===== config.mk =====
export PLATFORM = asap7
export DESIGN_NAME = sata_oob_link_ctrl
export DESIGN_NICKNAME = d
export VERILOG_FILES = /design/src/rtl/sata_oob_pkg.sv /design/src/rtl/sata_oob_timer.sv /design/src/rtl/sata_oob_link_ctrl.sv
export SDC_FILE = /design/constraint.sdc
export NUM_CORES = 1
export LEC_CHECK = 0
export BUFFER_PORTS_ARGS = -buffer_cell BUFx4_ASAP7_75t_R
export CAP_MARGIN = 20
export CELL_PAD_IN_SITES_DETAIL_PLACEMENT = 1
export CELL_PAD_IN_SITES_GLOBAL_PLACEMENT = 1
export CORE_AREA = 1 1 11.3 11.5
export CORNER = TC
export CTS_BUF_LIST = BUFx8_ASAP7_75t_R
export CTS_CLUSTER_SIZE = 28
export DETAILED_ROUTE_END_ITERATION = 12
export DIE_AREA = 0 0 12.3 12.5
export PLACE_DENSITY = 0.94
export SETUP_SLACK_MARGIN = 50.0
export SLEW_MARGIN = 20
export SYNTH_ARGS = -nofsm -noshare
export SYNTH_HDL_FRONTEND = slang
export SYNTH_HIERARCHICAL = 1
export SYNTH_MINIMUM_KEEP_SIZE = 0
export SYNTH_SLANG_ARGS = --single-unit

===== constraint.sdc =====
# times in ps, capacitances in fF
create_clock -name clk -period 680 [get_ports clk]
set_clock_uncertainty 5 [all_clocks]
set_input_delay 68 -clock clk [delete_from_list [all_inputs] [get_ports clk]]
set_output_delay 68 -clock clk [all_outputs]
set_load 5 [all_outputs]

===== src/rtl/sata_oob_pkg.sv =====
// Shared types and constants for the SATA OOB link controller: FSM states, primitive words,
// K-flag masks and rx_status bit positions.
package sata_oob_pkg;

  typedef enum logic [3:0] {
    StReset,
    StSendComreset,
    StWaitCominit,
    StWaitNoCominit,
    StSendComwake,
    StWaitComwake,
    StWaitIdleRelease,
    StSendD102,
    StSendAlign,
    StLinkUp,
    StFail
  } oob_state_e;

  localparam logic [31:0] AlignWord = 32'h7B4A4ABC;
  localparam logic [31:0] SyncWord  = 32'hB5B5957C;
  localparam logic [31:0] D102Word  = 32'h4A4A4A4A;
  localparam logic [3:0]  PrimK     = 4'b0001;
  localparam logic [3:0]  DataK     = 4'b0000;

  localparam int unsigned RxStatCominit = 2;
  localparam int unsigned RxStatComwake = 1;
  localparam int unsigned RetryW        = 5;

  function automatic logic is_align(input logic [31:0] data, input logic [3:0] k);
    return (data == AlignWord) && (k == PrimK);
  endfunction

endpackage


===== src/rtl/sata_oob_timer.sv =====
// Clearable up-counter that saturates at MaxCount-1 and flags the terminal count.
module sata_oob_timer #(
  parameter int unsigned MaxCount = 66000,
  parameter int unsigned Width    = $clog2(MaxCount)
) (
  input  logic             clk_i,
  input  logic             rst_ni,
  input  logic             clr_i,
  output logic [Width-1:0] count_o,
  output logic             tc_o
);

  localparam logic [Width-1:0] Last = Width'(MaxCount - 1);

  logic [Width-1:0] count_q, count_d;

  always_comb begin
    count_d = count_q;
    if (clr_i) begin
      count_d = '0;
    end else if (count_q != Last) begin
      count_d = count_q + 1'b1;
    end
  end

  always_ff @(posedge clk_i) begin
    if (!rst_ni) begin
      count_q <= '0;
    end else begin
      count_q <= count_d;
    end
  end

  assign count_o = count_q;
  assign tc_o    = (count_q == Last);

endmodule


===== src/rtl/sata_oob_link_ctrl.sv =====
// Host-side SATA OOB controller: COMRESET -> COMINIT -> COMWAKE -> ALIGN, then link-layer TX.
// Define SATA_OOB_RETRY_LIMIT_EN to park in FAIL once MAX_RETRIES timeouts have occurred.
module sata_oob_link_ctrl
  import sata_oob_pkg::*;
#(
  parameter int unsigned TIMEOUT_CYC  = 66000,
  parameter int unsigned IDLE_GAP_CYC = 8,
  parameter int unsigned ALIGN_RUN    = 3,
  parameter int unsigned MAX_RETRIES  = 16
) (
  input  logic        clk,
  input  logic        rst_n,
  input  logic        i_enable,
  input  logic        i_phy_ready,
  input  logic [2:0]  i_rx_status,
  input  logic        i_rx_elec_idle,
  input  logic [31:0] i_rx_data,
  input  logic [3:0]  i_rx_char_is_k,
  input  logic [31:0] i_user_tx_data,
  input  logic [3:0]  i_user_tx_char_is_k,
  output logic        o_tx_comm_start,
  output logic        o_tx_comm_type,
  output logic        o_tx_elec_idle,
  output logic [31:0] o_tx_data,
  output logic [3:0]  o_tx_char_is_k,
  output logic        o_link_up,
  output logic        o_link_fail
);

`ifdef SATA_OOB_RETRY_LIMIT_EN
  localparam bit LimitEn = 1'b1;
`else
  localparam bit LimitEn = 1'b0;
`endif

  localparam int unsigned TimerW    = $clog2(TIMEOUT_CYC);
  localparam int unsigned AlignCntW = $clog2(ALIGN_RUN + 1);
  localparam logic [TimerW-1:0]    IdleGap   = TimerW'(IDLE_GAP_CYC);
  localparam logic [TimerW-1:0]    IdleLast  = TimerW'(IDLE_GAP_CYC - 1);
  localparam logic [AlignCntW-1:0] AlignLast = AlignCntW'(ALIGN_RUN - 1);

  oob_state_e             state_q, state_d;
  logic [RetryW-1:0]      retry_q, retry_d;
  logic [AlignCntW-1:0]   align_cnt_q, align_cnt_d;
  logic [TimerW-1:0]      timer;
  logic                   timer_tc, timer_clr;
  logic                   rx_is_prim, rx_is_align;
  logic                   comm_start_q, comm_type_q, tx_elec_idle_q, link_up_q, link_fail_q;
  logic [31:0]            tx_data_q;
  logic [3:0]             tx_k_q;
  logic                   unused_rx_status;

  assign unused_rx_status = i_rx_status[0];
  assign rx_is_prim       = (i_rx_char_is_k == PrimK);
  assign rx_is_align      = is_align(i_rx_data, i_rx_char_is_k);

  always_comb begin
    state_d     = state_q;
    retry_d     = retry_q;
    align_cnt_d = '0;
    unique case (state_q)
      StReset:           if (i_enable && i_phy_ready) state_d = StSendComreset;
      StSendComreset:    state_d = StWaitCominit;
      StWaitCominit: begin
        if (timer >= IdleGap && i_rx_status[RxStatCominit]) state_d = StWaitNoCominit;
      end
      StWaitNoCominit:   if (!i_rx_status[RxStatCominit]) state_d = StSendComwake;
      StSendComwake:     state_d = StWaitComwake;
      StWaitComwake:     if (i_rx_status[RxStatComwake]) state_d = StWaitIdleRelease;
      StWaitIdleRelease: if (!i_rx_elec_idle) state_d = StSendD102;
      StSendD102:        if (rx_is_align) state_d = StSendAlign;
      StSendAlign: begin
        // Non-primitive words neither advance nor break the run.
        align_cnt_d = align_cnt_q;
        if (rx_is_align) begin
          align_cnt_d = '0;
        end else if (rx_is_prim) begin
          if (align_cnt_q == AlignLast) state_d = StLinkUp;
          else align_cnt_d = align_cnt_q + 1'b1;
        end
      end
      StLinkUp:          if (i_rx_elec_idle && timer == IdleLast) state_d = StReset;
      StFail:            state_d = StFail;
      default:           state_d = StReset;
    endcase

    if (timer_tc && (state_q inside {StWaitCominit, StWaitNoCominit, StWaitComwake,
                                     StWaitIdleRelease, StSendD102})) begin
      retry_d = (retry_q == '1) ? retry_q : retry_q + 1'b1;
      state_d = (LimitEn && 32'(retry_d) >= MAX_RETRIES) ? StFail : StReset;
    end

    if (!i_enable) begin
      state_d = StReset;
      retry_d = '0;
    end else if (!i_phy_ready && state_q != StFail) begin
      state_d = StReset;
    end
  end

  // In LINK_UP the timer measures the current run of rx electrical idle.
  assign timer_clr = (state_d != state_q) || (state_q == StLinkUp && !i_rx_elec_idle);

  sata_oob_timer #(
    .MaxCount(TIMEOUT_CYC),
    .Width   (TimerW)
  ) u_timer (
    .clk_i  (clk),
    .rst_ni (rst_n),
    .clr_i  (timer_clr),
    .count_o(timer),
    .tc_o   (timer_tc)
  );

  always_ff @(posedge clk) begin
    if (!rst_n) begin
      state_q        <= StReset;
      retry_q        <= '0;
      align_cnt_q    <= '0;
      comm_start_q   <= 1'b0;
      comm_type_q    <= 1'b0;
      tx_elec_idle_q <= 1'b1;
      tx_data_q      <= '0;
      tx_k_q         <= '0;
      link_up_q      <= 1'b0;
      link_fail_q    <= 1'b0;
    end else begin
      state_q        <= state_d;
      retry_q        <= retry_d;
      align_cnt_q    <= align_cnt_d;
      comm_start_q   <= (state_d == StSendComreset) || (state_d == StSendComwake);
      comm_type_q    <= (state_d == StSendComwake);
      tx_elec_idle_q <= !(state_d inside {StSendD102, StSendAlign, StLinkUp});
      link_up_q      <= (state_d == StLinkUp);
      link_fail_q    <= LimitEn && (state_d == StFail);
      case (state_d)
        StSendD102: begin
          tx_data_q <= D102Word;
          tx_k_q    <= DataK;
        end
        StSendAlign: begin
          tx_data_q <= AlignWord;
          tx_k_q    <= PrimK;
        end
        StLinkUp: begin
          tx_data_q <= i_user_tx_data;
          tx_k_q    <= i_user_tx_char_is_k;
        end
        default: begin
          tx_data_q <= '0;
          tx_k_q    <= '0;
        end
      endcase
    end
  end

  assign o_tx_comm_start = comm_start_q;
  assign o_tx_comm_type  = comm_type_q;
  assign o_tx_elec_idle  = tx_elec_idle_q;
  assign o_tx_data       = tx_data_q;
  assign o_tx_char_is_k  = tx_k_q;
  assign o_link_up       = link_up_q;
  assign o_link_fail     = link_fail_q;

endmodule

After elaboration in Yosys (flattened, before gate mapping)
Cells that the tools add are included.
Word-level totals
  flip-flop bits (word level): 63
  latch bits: 0
  RAM bits: 0
  bits in read-only memories: 0
  input bits: 80
  output and inout bits: 41
  memories kept: 0
Operators by class
  $add $sub $neg: 2
  $mul: 0
  div/mod/pow operators: 0
  order comparisons: 1
  equality and inequality tests: 23
  shifts and indexed selects: 0
  multiplexer cells: 16
  bitwise operators: 3
  reduce and logical (&&, ||, !) cells: 18
Operators by type and width (count)
  32-bit case mux with 3 select lines: 1
  4-bit 2-to-1 mux: 13
  4-bit case mux with 11 select lines: 1
  32-bit by 31-bit equality test with 1-bit output, second input constant: 1
  4-bit by 3-bit equality test with 1-bit output, second input constant: 6
  4-bit equality test, second input constant: 5
  17-bit by 1-bit adder with 17-bit output, second input constant: 1
  17-bit equality test, second input constant: 1
  17-bit by 3-bit equality test with 1-bit output, second input constant: 1
  17-bit by 4-bit greater-or-equal comparator with 1-bit output, second input constant: 1
  17-bit != test, second input constant: 1
  4-bit by 1-bit equality test with 1-bit output, second input constant: 3
  4-bit by 2-bit equality test with 1-bit output, second input constant: 2
  4-bit case mux with 2 select lines: 1
  1-bit logical AND: 7
  5-bit nonzero test: 1
  4-bit zero test: 1
  4-bit != test: 1
  4-bit != test, second input constant: 1
  1-bit zero test: 3
  1-bit NOT: 3
  3-bit nonzero test: 1
  3-bit OR reduction: 1
  2-bit by 1-bit adder with 2-bit output, second input constant: 1
  other kinds (4): 5

Depth between registers and ports, before layout
Gate-level depths: netlist of run 1.
  depth after elaboration: 11
  depth in mapped cells: 15
  gate-level depth less buffers: 14

By module
Netlist of run 1, hierarchy kept.
By module, submodules not included
  sata_oob_link_ctrl: times used 1, cells an instance 250, area each 30.764 µm²
  sata_oob_timer: times used 1, cells an instance 104, area each 12.874 µm²

Worst setup path after synthesis of run 1
No wires, ideal clock.
  kind: register to register
  start point: register u_timer.count_q[5] (netlist: u_timer/count_o[5])
  end point: register u_timer.count_q[10] (netlist: u_timer/count_o[10])
  setup time: 20.2 ps
  data arrival time: 455.7 ps
  required time: 654.8 ps
  path slack: 199.2 ps
  stages on the path, launching flop included: 15
  buffers on the path: 2
  clock period less this slack: 480.8 ps
  path through: DFFHQNx1 -> BUFx3 -> INVx2 -> OR4x1 -> OR4x1 -> AND5x1 -> OR4x1 -> OR4x1 -> AND2x2 -> XNOR2x2 -> NAND2x1 -> INVx1 -> AND2x2 -> BUFx2 -> AND3x2
On the way
  word-level cells in the longest chain between the ends: 10
  elaborated cells on any way between the ends: 17
  classes of those cells: add/sub (1); order compare (1); eq/ne (4); mux (6); reduce/logical (5)
RTL lines
  start, declared: RTL line sata_oob_timer.sv:15  | logic [Width-1:0] count_q, count_d;
  start signal, assigned: RTL line sata_oob_timer.sv:30  | count_q <= count_d;
  17-bit by 4-bit greater-or-equal comparator with 1-bit output or 17-bit by 3-bit equality test with 1-bit output (tied branches): RTL line sata_oob_link_ctrl.sv:65, sata_oob_link_ctrl.sv:82
  1-bit logical AND (on tied branches): RTL line sata_oob_link_ctrl.sv:65, sata_oob_link_ctrl.sv:82
  4-bit 2-to-1 mux (on tied branches): RTL line sata_oob_link_ctrl.sv:65, sata_oob_link_ctrl.sv:82
  4-bit case mux with 11 select lines: RTL line sata_oob_link_ctrl.sv:61  | unique case (state_q)
  4-bit 2-to-1 mux *: RTL line sata_oob_link_ctrl.sv:87  | if (timer_tc && (state_q inside {StWaitCominit, StWaitNoCominit, StWaitComwake,
  4-bit 2-to-1 mux *: RTL line sata_oob_link_ctrl.sv:96  | end else if (!i_phy_ready && state_q != StFail) begin
  4-bit 2-to-1 mux *: RTL line sata_oob_link_ctrl.sv:93  | if (!i_enable) begin
  4-bit != test *: RTL line sata_oob_link_ctrl.sv:102  | assign timer_clr = (state_d != state_q) || (state_q == StLinkUp && !i_rx_elec_idle);
  1-bit logical OR *: RTL line sata_oob_link_ctrl.sv:102
  via timer_clr: RTL line sata_oob_link_ctrl.sv:46  | logic timer_tc, timer_clr;
  2-bit OR reduction (no line) *
Mark *: on every way through the listed nets, which the timed path passes. The rest lies on a longest branch.
A chain may end at the register's enable or synchronous reset.

Worst setup path after layout of run 1
  start point: register u_timer.count_q[5] (netlist: u_timer/count_o[5])
  end point: register u_timer.count_q[16] (netlist: u_timer/count_o[16])
Same word-level chain as after synthesis.

==> flow_metrics.env, run 1 <==
export IMPL_startpoint_type="register"
export IMPL_drt_iter0_drc=84
export IMPL_h_tree_depth=3
export IMPL_crit_type="register to register"
export IMPL_fmax_mhz=1883
export IMPL_cts_sinks=63
export IMPL_clockBufferDepth=2
export IMPL_wl_um=1033
export IMPL_layout_drive_gt1_share=0.4576
export IMPL_grt_pass1_wl_um=1629
export IMPL_slew_headroom=0.6845
export IMPL_p_leak_uw=0.06188
export IMPL_hp_class="input pin to register"
export IMPL_ios=121
export IMPL_drcViolationCount=0
export IMPL_power_share_clock=0.423
export IMPL_cts_tree="built"
export IMPL_wire_per_inst_um=1.885
export IMPL_die_y_um=12.50
export IMPL_endpoint_kind="register"
export IMPL_rr_worst_depth=13
export IMPL_finalCriticalPeriod_ps=531.1
export IMPL_vias=3485
export IMPL_ys_ff_latch=63
export IMPL_cts_resized=0
export IMPL_grt_pass1_vias=3617
export IMPL_async_reset_ff_frac=0
export IMPL_synth_cell_type_count=36
export IMPL_critPathRequiredTime_ps=716
export IMPL_io_buffers=118
export IMPL_ant_nets=0
export IMPL_synth_fp_nets=434
export IMPL_ctsHoldBuffers=0
export IMPL_layout_common_cells="BUFx4 (118), INVx1 (72), DFFHQNx1 (63)"
export IMPL_finalHoldViolations=0
export IMPL_gr_usage_all_layers=0.08350
export IMPL_hold_depth=2
export IMPL_regToRegStartpoint="u_timer/count_o[5]$_SDFFE_PP0P_"
export IMPL_start_util=0.4145
export IMPL_synthCells=354
export IMPL_synth_area_um2=43.64
export IMPL_drv_slew=0
export IMPL_cts_root_buf="BUFx8"
export IMPL_regArea_um2=18.37
export IMPL_vias_per_cell=6.359
export IMPL_avgSynthCellArea_um2=0.1233
export IMPL_syn_to_final_growth_pct=33.91
export IMPL_p_int_uw=176.8
export IMPL_fin_area_um2=58.44
export IMPL_rows=38
export IMPL_die_area_um2=153.8
export IMPL_numCtsBuffers=9
export IMPL_fin_nets=547
export IMPL_cp_max_fo=15
export IMPL_setup_viol=0
export IMPL_seqPwrFrac=0.492
export IMPL_period_share=0.7810
export IMPL_holdPathEnd="o_tx_data[0]$_SDFF_PN0_"
export IMPL_place_congestion=0.5145
export IMPL_rrSetupSlack_ps=149
export IMPL_arrival_ps=567
export IMPL_seq_area_frac_synth=0.4210
export IMPL_power_switching_uw=50.50
export IMPL_core_um2=105.3
export IMPL_yosys_warnings=33
export IMPL_grt_max_degree=18
export IMPL_dpl_hpwl_um=833.6
export IMPL_fin_tns_setup_ps=0
export IMPL_synth_top_flop_cell="DFFHQNx1"
export IMPL_cts_setup_buffers=0
export IMPL_drv_cap=0
export IMPL_placed_area_um2=56.25
export IMPL_num_antenna_cells=0
export IMPL_die_x_um=12.30
export IMPL_clkLatencyLatePin_ps=53
export IMPL_ir_drop_v=0.001701
export IMPL_p_per_area_mw_per_mm2=3891
export IMPL_final_common_cell="BUFx4"
export IMPL_swShare=0.2221
export IMPL_post_route_util=0.5551
export IMPL_min_delay_start="i_user_tx_data[0]"
export IMPL_rsz0062_at_grt="no"
export IMPL_path_clk_slew_ps=15
export IMPL_tightest_slew_ps=101.0
export IMPL_status="completed"
export IMPL_multi_input_comb_area_um2=20.35
export IMPL_nFillCells=783
export IMPL_drt_pass1_iter_count=4
export IMPL_grt_ovfl_total=0
export IMPL_comb_power_share=0.085
export IMPL_regToRegEndpoint="u_timer/count_o[16]$_SDFFE_PP0P_"
-- cell families after synthesis --
| family | after synthesis | synth area share |
|---|---|---|
| AOI/OAI and AO/OA | 59 | 0.1467 |
| and+or+nand+nor | 138 | 0.3050 |
| DFF | 63 | 0.4210 |
| xor gates and xnor gates | 4 | 0.01470 |
| other | 1 | 0.001002 |
| buffers and inverters | 89 | 0.1116 |
-- worst max path at each step --
stage	from	endpoint	slack (ps)	cells past startpoint
2_1_floorplan	u_timer/count_o[5]$_SDFFE_PP0P_	u_timer/count_o[10]$_SDFFE_PP0P_	199	14
3_5_place_dp	i_rx_data[20]	u_timer/count_o[16]$_SDFFE_PP0P_	145	13
5_1_grt	u_timer/count_o[5]$_SDFFE_PP0P_	u_timer/count_o[16]$_SDFFE_PP0P_	130	13
4_1_cts	u_timer/count_o[5]$_SDFFE_PP0P_	u_timer/count_o[16]$_SDFFE_PP0P_	148	13
3_3_place_gp	i_rx_data[20]	u_timer/count_o[16]$_SDFFE_PP0P_	150	13
6_report	u_timer/count_o[5]$_SDFFE_PP0P_	u_timer/count_o[16]$_SDFFE_PP0P_	149	13
-- metrics by stage --
step                worst slack, ps  total power, uW  hold slack (ps)  cells
detailed placement            144.6            134.8            59.48    532
global placement              150.5            134.4            57.77    532
finish                        148.9            227.4            37.78    548
global route                  129.8            233.6            35.49    548
CTS                           147.7            228.4            36.95    548
floorplan                     199.2            121.8            53.31    354
-- power by group through the flow --
stage	clock [uW]	sequential (uW)	combinational (uW)
after CTS	96.9	112	19.5
after detailed placement	0	115	19.4
final	96.1	112	19.4
after global placement	0	115	19.1
after global routing	102	112	20.3
after floorplan	0	115	6.65
-- worst max-delay path: stages (launching register included) --
cell	delay (ps)
DFFHQNx1	83
INVx2	20
OR4x1	39
OR4x1	48
AND5x1	31
OR4x1	41
OR4x1	46
AND2x2	26
XNOR2x2	29
NAND2x1	20
INVx1	18
AND2x2	43
AND5x1	49
AO21x2	19
-- area by class of cell --
class,instances,share of cell area
Clock buffer,10,0.02994
Multi-Input combinational cell,201,0.3483
Tap cell,76,0.03792
Sequential cell,63,0.3144
Timing Repair Buffer,118,0.2061
Clock inverter,6,0.007485
Inverter,73,0.05514
Tie cell,1,0.0007485
-- Yosys cell counts (all sizes together), types with 4 or more instances --
cell | number | area share
INV | 73 | 0.074
DFFHQN | 63 | 0.42
OR5 | 8 | 0.022
OA21 | 27 | 0.063
AND4 | 9 | 0.021
OAI21 | 8 | 0.021
AND2 | 30 | 0.060
OR4 | 22 | 0.053
OR3 | 7 | 0.014
NAND2 | 12 | 0.024
AND3 | 35 | 0.072
XNOR2 | 4 | 0.015
NOR2 | 6 | 0.012
AO21 | 13 | 0.026
BUF | 16 | 0.038
-- flip-flops by register name (all words and copies together) (netlist names) --
name / count
u_timer/count_o: 17
o_tx_data: 32
o_link_up: 1
o_tx_comm_type: 1
align_cnt_q: 2
state_q: 4
o_tx_char_is_k: 4
o_tx_comm_start: 1
o_tx_elec_idle: 1
-- layer usage --
layer  part of all wire  track usage  up-vias  routed length (um)
M6                    0            0        0                   0
M3                 0.45       0.1667      237                 470
M4                0.093      0.02723       81                  96
M7                    0            0        -                   0
M1                    -            -     1410                   -
M2                 0.36       0.1683     1757                 371
M5                0.090      0.04733        0                  93
Power figures use the tool's default switching activity.
==> run 2, diff against run 1 <==
Settings changed: ABC_AREA set to 1, CORE_AREA 1 1 11.3 11.5 to 1 1 13.3 13.5, DIE_AREA 0 0 12.3 12.5 to 0 0 14.3 14.5, PLACE_DENSITY 0.94 to 0.85.
Clock period 680 ps to 440 ps, I/O delays scaled along.
==> run 2 against run 1 <==
Via count up 16%. Final cell count is 27% higher. Critical path depth rose by 1. Worst hold slack worse by 27 ps. Area after synthesis increased by 26%. Global-route usage decreased by 1.1 points. Total power is 57% higher. Sequential share of layout area down 5.8 points. Die area up 35%. Core utilization shrank 8.3 points. Clock-buffer cell count down 1. Clock power up 48%.
==> flow_metrics.env, run 2 <==
export IMPL_num_antenna_cells=0
export IMPL_drt_pass1_iter_count=3
export IMPL_path_depth=14
export IMPL_dr_wl_m4_um=100
export IMPL_status="completed"
export IMPL_startpoint_type="register"
export IMPL_cts_sinks=63
export IMPL_dpl_hpwl_um=992.3
export IMPL_io_buffers=118
export IMPL_path_delay_family="simple AND/OR/NAND/NOR gates"
export IMPL_wl_um=1217
export IMPL_synth_top_area_frac=0.3353
export IMPL_drt_iter0_drc=70
export IMPL_p_leak_uw=0.07151
export IMPL_vias=4044
export IMPL_avgSynthCellArea_um2=0.1181
export IMPL_crit_type="register to register"
export IMPL_endpoint="u_timer/count_o[11]$_SDFFE_PP0P_"
export IMPL_clockBufferDepth=2
export IMPL_die_area_um2=207.4
export IMPL_synth_simple_area_share=0.4058
export IMPL_ys_ff_latch=63
export IMPL_ctsHoldBuffers=0
export IMPL_synth_most_common_cell="INVx1"
export IMPL_arrival_ps=414
export IMPL_regToRegEndpoint="u_timer/count_o[11]$_SDFFE_PP0P_"
export IMPL_synth_top_flop_cell="DFFHQNx1"
export IMPL_holdWs_ps=10.73
export IMPL_synth_area_um2=54.79
export IMPL_ios=121
export IMPL_nFillCells=1048
export IMPL_layout_drive_gt1_share=0.3825
export IMPL_drv_slew=0
export IMPL_placed_area_um2=68.39
export IMPL_gr_usage_all_layers=0.07210
export IMPL_yosys_warnings=33
export IMPL_drcViolationCount=0
export IMPL_ant_nets=0
export IMPL_rrSetupSlack_ps=61
export IMPL_synth_fp_nets=544
export IMPL_grt_pass1_wl_um=1945
export IMPL_setup_viol=0
export IMPL_layout_common_cells="BUFx4 (118), INVx1 (81), NOR2x1 (70)"
export IMPL_grt_pass1_vias=4134
export IMPL_vias_per_cell=5.810
export IMPL_start_util=0.3599
export IMPL_synth_adder_area_share=0
export IMPL_die_x_um=14.30
export IMPL_drv_cap=0
export IMPL_post_route_util=0.4725
export IMPL_fin_area_um2=71.94
export IMPL_p_per_area_mw_per_mm2=4975
export IMPL_synth_comb_area_leader="simple AND/OR/NAND/NOR gates"
export IMPL_largest_reg_flops=32
export IMPL_tightest_slew_ps=92.57
export IMPL_grt_max_degree=28
export IMPL_h_tree_depth=3
export IMPL_grt_ovfl_total=0
export IMPL_place_congestion=0.5693
export IMPL_rows=46
export IMPL_die_y_um=14.50
export IMPL_rr_worst_depth=14
export IMPL_core_um2=152.2
export IMPL_numCtsBuffers=9
export IMPL_cpPeakStageDelay_ps=70
export IMPL_clkLatencyLatePin_ps=52
export IMPL_wire_per_inst_um=1.749
export IMPL_cts_tree="built"
export IMPL_cp_max_fo=7
export IMPL_cp_num_buf_inv=3
export IMPL_wl_m2_um=493
export IMPL_crit_start="u_timer/count_o[14]$_SDFFE_PP0P_"
export IMPL_cts_root_buf="BUFx8"
export IMPL_wl_m3_um=561
export IMPL_critPathSlowestCell="DFFHQNx1"
export IMPL_critPathRequiredTime_ps=475
export IMPL_finalHoldViolations=0
export IMPL_ir_drop_v=0.001526
export IMPL_period_share=0.8619
export IMPL_rsz0062_at_grt="no"
export IMPL_hp_class="input pin to register"
export IMPL_seq_area_frac_synth=0.3353
export IMPL_final_common_cell="BUFx4"
export IMPL_path_clk_slew_ps=16
export IMPL_slew_headroom=0.7107
export IMPL_synth_cell_type_count=39
export IMPL_fin_nets=679
export IMPL_yosys_top_cells_count="INVx1 (82), NOR2x1 (70), NAND2x1 (65)"
export IMPL_cp_cell_sequence="INVx1, NOR2x1, AND3x1, AND2x2, OA21x2, NAND2x2, INVx1, AOI21x1, XOR2x2, NAND3x1, NOR2x2, INVx4, AO21x1, NOR2x2"
export IMPL_top_layer="M5"
export IMPL_synth_compound_area_share=0.1386
export IMPL_fin_tns_setup_ps=0
export IMPL_synthCells=464
export IMPL_finalCriticalPeriod_ps=379.2
export IMPL_netlist_top_cells_area="DFFHQNx1 (34%), NOR2x1 (11%), NAND2x1 (10%)"
export IMPL_p_total_uw=357.9
export IMPL_endpoint_kind="register"
export IMPL_regToRegStartpoint="u_timer/count_o[14]$_SDFFE_PP0P_"
export IMPL_fmax_mhz=2637
export IMPL_synthXorXnorAreaFrac=0.01464
export IMPL_async_reset_ff_frac=0
export IMPL_syn_to_final_growth_pct=31.29
export IMPL_synth_top_area_cell="DFFHQNx1"
[run 2: cell types whose count changed after synthesis, moves of 10 or more]
| cell | previous run | this run |
|---|---|---|
| AND2x2 | 30 | 18 |
| AND3x1 | 30 | 10 |
| AOI21x1 | 3 | 31 |
| INVx1 | 71 | 82 |
| NAND2x1 | 12 | 65 |
| NAND2x2 | 0 | 10 |
| NOR2x1 | 6 | 70 |
| NOR2x2 | 0 | 15 |
| OA21x2 | 27 | 9 |
| OR4x1 | 17 | 2 |
[run 2: kinds of logic (layout without fill, tap and decap cells)]
logic type	after synthesis	count (layout)
XOR/XNOR	5	5
flip-flops	63	63
other	1	1
buffers and inverters	103	243
AND/OR/NAND/NOR	223	223
AO/OA/AOI/OAI	69	69
[run 2: timing repair]
action                     CTS  global route
setup buffers                4            10
setup endpoints to repair   16            36
pin swaps                    1             4
resized for setup            3             5
[run 2: through the flow]
| step | setup slack [ps] | cells |
|---|---|---|
| final | 60.77 | 696 |
| after CTS | 50.44 | 686 |
| after global routing | 47.16 | 696 |
| after detailed placement | 23.38 | 666 |
| after global placement | 29.49 | 666 |
| after floorplan | 28.75 | 464 |
[run 2: worst min-delay path by stage]
| stage | from | to | slack, ps | cells after the start |
|---|---|---|---|---|
| CTS | i_user_tx_data[8] | o_tx_data[8]$_SDFF_PN0_ | 10 | 2 |
| global route | i_user_tx_data[13] | o_tx_data[13]$_SDFF_PN0_ | 8 | 2 |
| floorplan | i_user_tx_char_is_k[1] | o_tx_char_is_k[1]$_SDFF_PN0_ | 42 | 1 |
| global placement | i_user_tx_char_is_k[3] | o_tx_char_is_k[3]$_SDFF_PN0_ | 67 | 2 |
| finish | i_user_tx_data[8] | o_tx_data[8]$_SDFF_PN0_ | 11 | 2 |
| detailed placement | i_user_tx_char_is_k[2] | o_tx_char_is_k[2]$_SDFF_PN0_ | 67 | 2 |
[run 2: final cells by class]
| cell class | count | area, um^2 | area share |
|---|---|---|---|
| multi-input cells | 297 | 30.63 | 0.4258 |
| flip-flops and latches | 63 | 18.41 | 0.2560 |
| repair buffers | 136 | 13.79 | 0.1917 |
| inverters | 91 | 4.316 | 0.05999 |
| well taps | 92 | 2.683 | 0.03729 |
| clock buffers | 9 | 1.575 | 0.02189 |
| clock inverters | 7 | 0.4811 | 0.006688 |
| tie cells | 1 | 0.04374 | 0.0006080 |
[run 2: report_power, final]
part / total [uW] / leakage (uW) / internal (uW) / switching, uW
clock network: 142 / 0.00263 / 74.7 / 67.1
registers: 173 / 0.0139 / 171 / 1.28
logic: 43.3 / 0.0549 / 24.5 / 18.7
[run 2: layer usage]
| layer | GRT usage | vias to the layer above |
|---|---|---|
| M1 | - | 1692 |
| M2 | 0.1635 | 2085 |
| M3 | 0.1386 | 216 |
| M4 | 0.02396 | 51 |
| M5 | 0.02554 | 0 |
| M6 | 0 | 0 |
| M7 | 0 | - |
